<file path="config.mk">
export PLATFORM = asap7
export DESIGN_NAME = four_12_12_st0_fwd
export DESIGN_NICKNAME = d
export VERILOG_FILES = /design/src/rtl/four_12_12_st0_fwd.sv
export SDC_FILE = /design/constraint.sdc
export NUM_CORES = 2
export LEC_CHECK = 0
export BUFFER_PORTS_ARGS = -buffer_cell BUFx4_ASAP7_75t_R
export CELL_PAD_IN_SITES_DETAIL_PLACEMENT = 1
export CELL_PAD_IN_SITES_GLOBAL_PLACEMENT = 1
export CORE_MARGIN = 1
export CORE_UTILIZATION = 49
export CORNER = TC
export DETAILED_ROUTE_END_ITERATION = 12
export PLACE_DENSITY_LB_ADDON = 0.2
export SLEW_MARGIN = 20
export SYNTH_ARGS = -nofsm -noshare
export SYNTH_HDL_FRONTEND = slang
export SYNTH_SLANG_ARGS = --single-unit
</file>
<file path="constraint.sdc">
# times in ps, capacitances in fF
create_clock -name clk -period 4000 [get_ports clk]
set_clock_uncertainty 20 [all_clocks]
set_input_delay 800 -clock clk [delete_from_list [all_inputs] [get_ports clk]]
set_output_delay 800 -clock clk [all_outputs]
set_load 2 [all_outputs]
</file>
<file path="src/rtl/four_12_12_st0_fwd.sv">
// Stage-0 forward sequencer: fetches tap row, bias and inputs per neuron, runs a
// signed Q16.16 MAC and streams one saturated result per neuron over valid/ready.
module four_12_12_st0_fwd #(
    parameter int N_IN      = 12,
    parameter int N_OUT     = 12,
    parameter int FRAC      = 16,
    parameter int DATA_BASE = 0
) (
    input  logic                 clk,
    input  logic                 reset,
    input  logic                 start,
    output logic                 busy,
    output logic                 tap_rd_en,
    output logic [4:0]           tap_rd_addr,
    input  logic [32*N_IN-1:0]   tap_rd_data,
    output logic                 bias_rd_en,
    output logic [3:0]           bias_rd_addr,
    input  logic [31:0]          bias_rd_data,
    output logic                 data_rd_en,
    output logic [8:0]           data_rd_addr,
    input  logic [31:0]          data_rd_data,
    output logic                 out_valid,
    input  logic                 out_ready,
    output logic [31:0]          out_data,
    output logic [3:0]           out_index,
    output logic                 done
);

    localparam int KW = (N_IN > 1) ? $clog2(N_IN) : 1;
    localparam int NW = (N_OUT > 1) ? $clog2(N_OUT) : 1;
    localparam int AW = 68;
    localparam logic [KW-1:0] K_LAST = KW'(N_IN - 1);
    localparam logic [NW-1:0] N_LAST = NW'(N_OUT - 1);

    typedef enum logic [2:0] {
        IDLE = 3'd0,
        LOAD = 3'd1,
        MAC  = 3'd2,
        FIN  = 3'd3,
        OUT  = 3'd4
    } state_t;

    // Clamp a wide signed value into the signed 32-bit range.
    function automatic logic [31:0] sat32(input logic signed [AW-1:0] v);
        logic [31:0] r;
        if (!v[AW-1] && (|v[AW-2:31])) begin
            r = 32'h7FFF_FFFF;
        end else if (v[AW-1] && !(&v[AW-2:31])) begin
            r = 32'h8000_0000;
        end else begin
            r = v[31:0];
        end
        return r;
    endfunction

    state_t                  state_r, state_s;
    logic [NW-1:0]           n_r, n_s;
    logic [KW-1:0]           k_r, k_s;
    logic signed [AW-1:0]    acc_r, acc_s;
    logic [32*N_IN-1:0]      tap_row_r, tap_row_s;
    logic [31:0]             bias_r, bias_s;
    logic                    out_valid_r, out_valid_s;
    logic [31:0]             out_data_r, out_data_s;
    logic [3:0]              out_index_r, out_index_s;
    logic                    done_r, done_s;
    logic                    busy_r;
    logic                    tap_rd_en_r, tap_rd_en_s;
    logic [4:0]              tap_rd_addr_r, tap_rd_addr_s;
    logic                    bias_rd_en_r, bias_rd_en_s;
    logic [3:0]              bias_rd_addr_r, bias_rd_addr_s;
    logic                    data_rd_en_r, data_rd_en_s;
    logic [8:0]              data_rd_addr_r, data_rd_addr_s;

    logic [31:0]             tap_sel_s;
    logic [31:0]             tap_elem_s;
    logic signed [63:0]      prod_s;
    logic signed [AW-1:0]    acc_shr_s;
    logic signed [AW-1:0]    fin_sum_s;

    // Select tap element k from the latched row.
    always_comb begin
        tap_sel_s = 32'd0;
        for (int i = 0; i < N_IN; i++) begin
            tap_sel_s = (k_r == KW'(i)) ? tap_row_r[32*i +: 32] : tap_sel_s;
        end
    end

    // At k==0 the row is still on the memory bus, so bypass the register.
    assign tap_elem_s = (k_r == {KW{1'b0}}) ? tap_rd_data[31:0] : tap_sel_s;
    assign prod_s     = $signed({{32{tap_elem_s[31]}}, tap_elem_s})
                      * $signed({{32{data_rd_data[31]}}, data_rd_data});
    assign acc_shr_s  = acc_r >>> FRAC;
    assign fin_sum_s  = acc_shr_s + $signed({{(AW-32){bias_r[31]}}, bias_r});

    // Next-state, datapath and result-register update.
    always_comb begin
        state_s     = state_r;
        n_s         = n_r;
        k_s         = k_r;
        acc_s       = acc_r;
        tap_row_s   = tap_row_r;
        bias_s      = bias_r;
        out_valid_s = out_valid_r;
        out_data_s  = out_data_r;
        out_index_s = out_index_r;
        done_s      = 1'b0;
        case (state_r)
            IDLE: begin
                if (start) begin
                    state_s = LOAD;
                    n_s     = {NW{1'b0}};
                end else begin
                    state_s = IDLE;
                end
            end
            LOAD: begin
                k_s     = {KW{1'b0}};
                acc_s   = {AW{1'b0}};
                state_s = MAC;
            end
            MAC: begin
                if (k_r == {KW{1'b0}}) begin
                    tap_row_s = tap_rd_data;
                    bias_s    = bias_rd_data;
                end else begin
                    tap_row_s = tap_row_r;
                    bias_s    = bias_r;
                end
                acc_s = acc_r + $signed({{(AW-64){prod_s[63]}}, prod_s});
                if (k_r == K_LAST) begin
                    state_s = FIN;
                end else begin
                    k_s = k_r + {{(KW-1){1'b0}}, 1'b1};
                end
            end
            FIN: begin
                out_data_s  = sat32(fin_sum_s);
                out_index_s = 4'(n_r);
                out_valid_s = 1'b1;
                state_s     = OUT;
            end
            OUT: begin
                if (out_valid_r && out_ready) begin
                    out_valid_s = 1'b0;
                    if (n_r == N_LAST) begin
                        done_s  = 1'b1;
                        n_s     = {NW{1'b0}};
                        state_s = IDLE;
                    end else begin
                        n_s     = n_r + {{(NW-1){1'b0}}, 1'b1};
                        state_s = LOAD;
                    end
                end else begin
                    state_s = OUT;
                end
            end
            default: begin
                state_s = IDLE;
            end
        endcase
    end

    // Memory strobes are registered, so they are decoded from the state being entered.
    always_comb begin
        tap_rd_en_s    = 1'b0;
        tap_rd_addr_s  = 5'd0;
        bias_rd_en_s   = 1'b0;
        bias_rd_addr_s = 4'd0;
        data_rd_en_s   = 1'b0;
        data_rd_addr_s = 9'd0;
        case (state_s)
            LOAD: begin
                tap_rd_en_s    = 1'b1;
                tap_rd_addr_s  = 5'(n_s);
                bias_rd_en_s   = 1'b1;
                bias_rd_addr_s = 4'(n_s);
                data_rd_en_s   = 1'b1;
                data_rd_addr_s = 9'(DATA_BASE);
            end
            MAC: begin
                if (k_s < K_LAST) begin
                    data_rd_en_s   = 1'b1;
                    data_rd_addr_s = 9'(DATA_BASE) + 9'(k_s) + 9'd1;
                end else begin
                    data_rd_en_s   = 1'b0;
                    data_rd_addr_s = 9'd0;
                end
            end
            default: begin
                data_rd_en_s   = 1'b0;
                data_rd_addr_s = 9'd0;
            end
        endcase
    end

    // State, datapath and output registers with synchronous active-low reset.
    always_ff @(posedge clk) begin
        if (!reset) begin
            state_r        <= IDLE;
            n_r            <= {NW{1'b0}};
            k_r            <= {KW{1'b0}};
            acc_r          <= {AW{1'b0}};
            tap_row_r      <= {(32*N_IN){1'b0}};
            bias_r         <= 32'd0;
            out_valid_r    <= 1'b0;
            out_data_r     <= 32'd0;
            out_index_r    <= 4'd0;
            done_r         <= 1'b0;
            busy_r         <= 1'b0;
            tap_rd_en_r    <= 1'b0;
            tap_rd_addr_r  <= 5'd0;
            bias_rd_en_r   <= 1'b0;
            bias_rd_addr_r <= 4'd0;
            data_rd_en_r   <= 1'b0;
            data_rd_addr_r <= 9'd0;
        end else begin
            state_r        <= state_s;
            n_r            <= n_s;
            k_r            <= k_s;
            acc_r          <= acc_s;
            tap_row_r      <= tap_row_s;
            bias_r         <= bias_s;
            out_valid_r    <= out_valid_s;
            out_data_r     <= out_data_s;
            out_index_r    <= out_index_s;
            done_r         <= done_s;
            busy_r         <= (state_s != IDLE);
            tap_rd_en_r    <= tap_rd_en_s;
            tap_rd_addr_r  <= tap_rd_addr_s;
            bias_rd_en_r   <= bias_rd_en_s;
            bias_rd_addr_r <= bias_rd_addr_s;
            data_rd_en_r   <= data_rd_en_s;
            data_rd_addr_r <= data_rd_addr_s;
        end
    end

    assign busy         = busy_r;
    assign tap_rd_en    = tap_rd_en_r;
    assign tap_rd_addr  = tap_rd_addr_r;
    assign bias_rd_en   = bias_rd_en_r;
    assign bias_rd_addr = bias_rd_addr_r;
    assign data_rd_en   = data_rd_en_r;
    assign data_rd_addr = data_rd_addr_r;
    assign out_valid    = out_valid_r;
    assign out_data     = out_data_r;
    assign out_index    = out_index_r;
    assign done         = done_r;

endmodule

</file>
==> qor.txt <==
RSZ-0062 raised after global routing = no
RR Startpoint = k_r[0]
Final setup viols = 0
Period minus WS final = 2118 ps
Sequential element share of the synthesized area = 16.0%
Most frequent cells in the layout = 1905 x INVx1, 1151 x FAx1, 853 x AND2x2, 813 x NAND2x1, 512 x DFFHQNx1
Die height = 45.6 um
Avg Inst Size Synth = 0.116 sq um
GR Util All Layers = 15.2%
XOR/XNOR Fraction of Synth Area = 8.75%
RD Place Congestion = 0.621
Async set-reset flop share out of synthesis = 0%
Critical-path top delay cell = FAx1
Remaining antenna violation count after routing = 0
TritonCTS clock tree = built
Worst R2R Path Depth = 40
First-pass GRT wire length = 39500 um
Worst Hold End = acc_r[4]
Failing checks = max-slew violations
Port-buffer cells = 506
CP max FO = 40
Total CTS buffers = 28
Tightest Pin Transition = 497 ps
Cell Rows = 161
Critical Path RT = 4060 ps
Peak Freq = 472 MHz
Vias per cell = 7.73
Rel. slew slack = -55.5%
Die Wd = 45.6 um
Total iterations of the first detailed-routing run = 4
Residual DRC = 0
Core ar. = 1890 sq um
Synth-to-layout area growth = 5.90%
Fraction of the mapped netlist area in compound gates = 14.5%
DR WL/cell = 3.07 um
Worst hold path class = reg -> reg
CTS resizes = 0
Detailed Route Iter0 Violations = 1644
Share of layout cells above drive strength 1 = 35.4%
Pre-CTS setup slack = 1792 ps
Reg2reg setup slack = 2239 ps
Clock latency on the worst-skew pair = 98 ps
Postcts setup bufs = 0
CP Capture Type = flop
Commonest non-fill, non-tap cell in the layout = INVx1
Vias = 66500
Ys Warns = 1
WS Path Type = in -> reg
Mapped Cells = 8038
Status = finished with violations
Hpwl dp = 21500 um
Pin count of the biggest net entering global routing = 196
FF+latch count, synth = 513
Final hold violations = 0
# clock sinks = 513
Initial core utilization = 49.2%
Drt total wl = 26400 um
Most frequent CP cell = FAx1
Maxcap violations = 0
Synthesized area = 933 sq um
Vias in the first global route = 66400
Adder-cell area share of the yosys netlist = 27.1%
Design area = 988 sq um
FILL cells = 13500
Max-slew violations = 132
Clock buffer depth = 3
Die area = 2080 sq um
Dominant synthesized flop cell = DFFHQNx1
Clk root buf = BUFx16f
Simple-gate share of the synthesized area = 20.8%
Dpl cell area = 968 sq um
TNS Setup = 0 ps
Largest family of logic cells by synthesized area = adder cells
Slack of the critical path = 1882 ps
Fin nets = 9778
Min Hold Slack = 50.6 ps
Hold depth = 2
Worst reg2reg endpoint = acc_r[63]
# IOs = 512
Gr ovfl total = 0
Critical Path Start Type = primary input
Yosys cell types = 47
Worst Hold Launch = acc_r[4]
Hold buffers post-CTS = 0
Diodes inserted = 0
H-tree depth = 1
Crit share post-route = 53.0%
Clock-pin slew on the worst setup and hold paths = 21 ps
CP peak stage delay = 168 ps
Crit path DAT = 2178 ps
state kept, by name, indices dropped and copies added, names as in the netlist, 3 cells and up:
register      flops
out_index         4
k_r               4
data_rd_addr      5
n_r               4
tap_row_r       352
out_data         32
bias_rd_addr      4
acc_r            68
state_r           3
bias_r           32
synthesized netlist by cell type (107+ instances only):
| master | instances | area share, % |
|---|---|---|
| OAI22x1 | 107 | 1.7 |
| BUFx2 | 475 | 3.7 |
| NAND2x1 | 814 | 7.6 |
| OAI21x1 | 112 | 1.4 |
| XOR2x2 | 230 | 4.0 |
| AND2x2 | 853 | 8.0 |
| MAJx2 | 135 | 1.9 |
| FAx1 | 1151 | 25 |
| DFFHQNx1 | 513 | 16 |
| INVx1 | 1906 | 8.9 |
| NOR2x1 | 150 | 1.4 |
| OA21x2 | 164 | 1.8 |
| AO21x1 | 117 | 1.1 |
| XNOR2x2 | 270 | 4.6 |
| OA211x2 | 430 | 5.4 |
through the flow:
| step | util, % | std cells |
|---|---|---|
| 6_report | 52.2 | 8599 |
| 5_1_grt | 52.2 | 8599 |
| 4_1_cts | 52.1 | 8596 |
| 3_5_place_dp | 51.1 | 8545 |
| 3_3_place_gp | 51.1 | 8545 |
| 2_1_floorplan | - | 8043 |
critical path: cells and delay by family:
kind            cells  cell delay, ps
fa+ha+maj           9             689
xor+xnor            2              98
compound gates      7             164
simple gates        5             224
buf+inv             6             167
kinds of logic (layout without fill, tap and decap cells):
kind of cell	Yosys count	in the layout
other cells	1	6
fa+ha+maj	1286	1286
xor+xnor	508	508
compound gates	1137	1137
buf+inv	2398	2551
flops	513	513
simple gates	2195	2195
cell type report:
type	instances	area (sq um)	area share, %
repair buffers	592	60.8	6.16
flip-flops and latches	513	150	15.1
inverters	1908	83.5	8.45
tie cells	6	0.262	0.0266
multi-input cells	5126	664	67.2
clock buffers	39	15.7	1.59
well taps	403	11.8	1.19
clock inverters	12	2.71	0.274
layer usage:
layer / up-vias / routed length [um] / track usage [%]
M1: 22200 / - / -
M2: 39700 / 8660 / 32.9
M3: 4009 / 13400 / 32.3
M4: 601 / 2960 / 4.39
M5: 4 / 1360 / 4.45
M6: 0 / 0 / 0
M7: - / 0 / 0
worst max-delay path by stage:
stage / start / to / slack, ps / cells past startpoint
4_1_cts: tap_rd_data[31] / acc_r[66] / 1885 / 29
5_1_grt: tap_rd_data[31] / acc_r[66] / 1830 / 29
6_report: tap_rd_data[31] / acc_r[66] / 1882 / 29
2_1_floorplan: tap_rd_data[31] / acc_r[64] / 1681 / 35
3_5_place_dp: tap_rd_data[31] / acc_r[66] / 1792 / 29
3_3_place_gp: tap_rd_data[31] / acc_r[66] / 1785 / 29
Power is left out: the tool's default activity adds up to more than one toggle a clock period on the data nets, which glitch-free logic cannot reach.
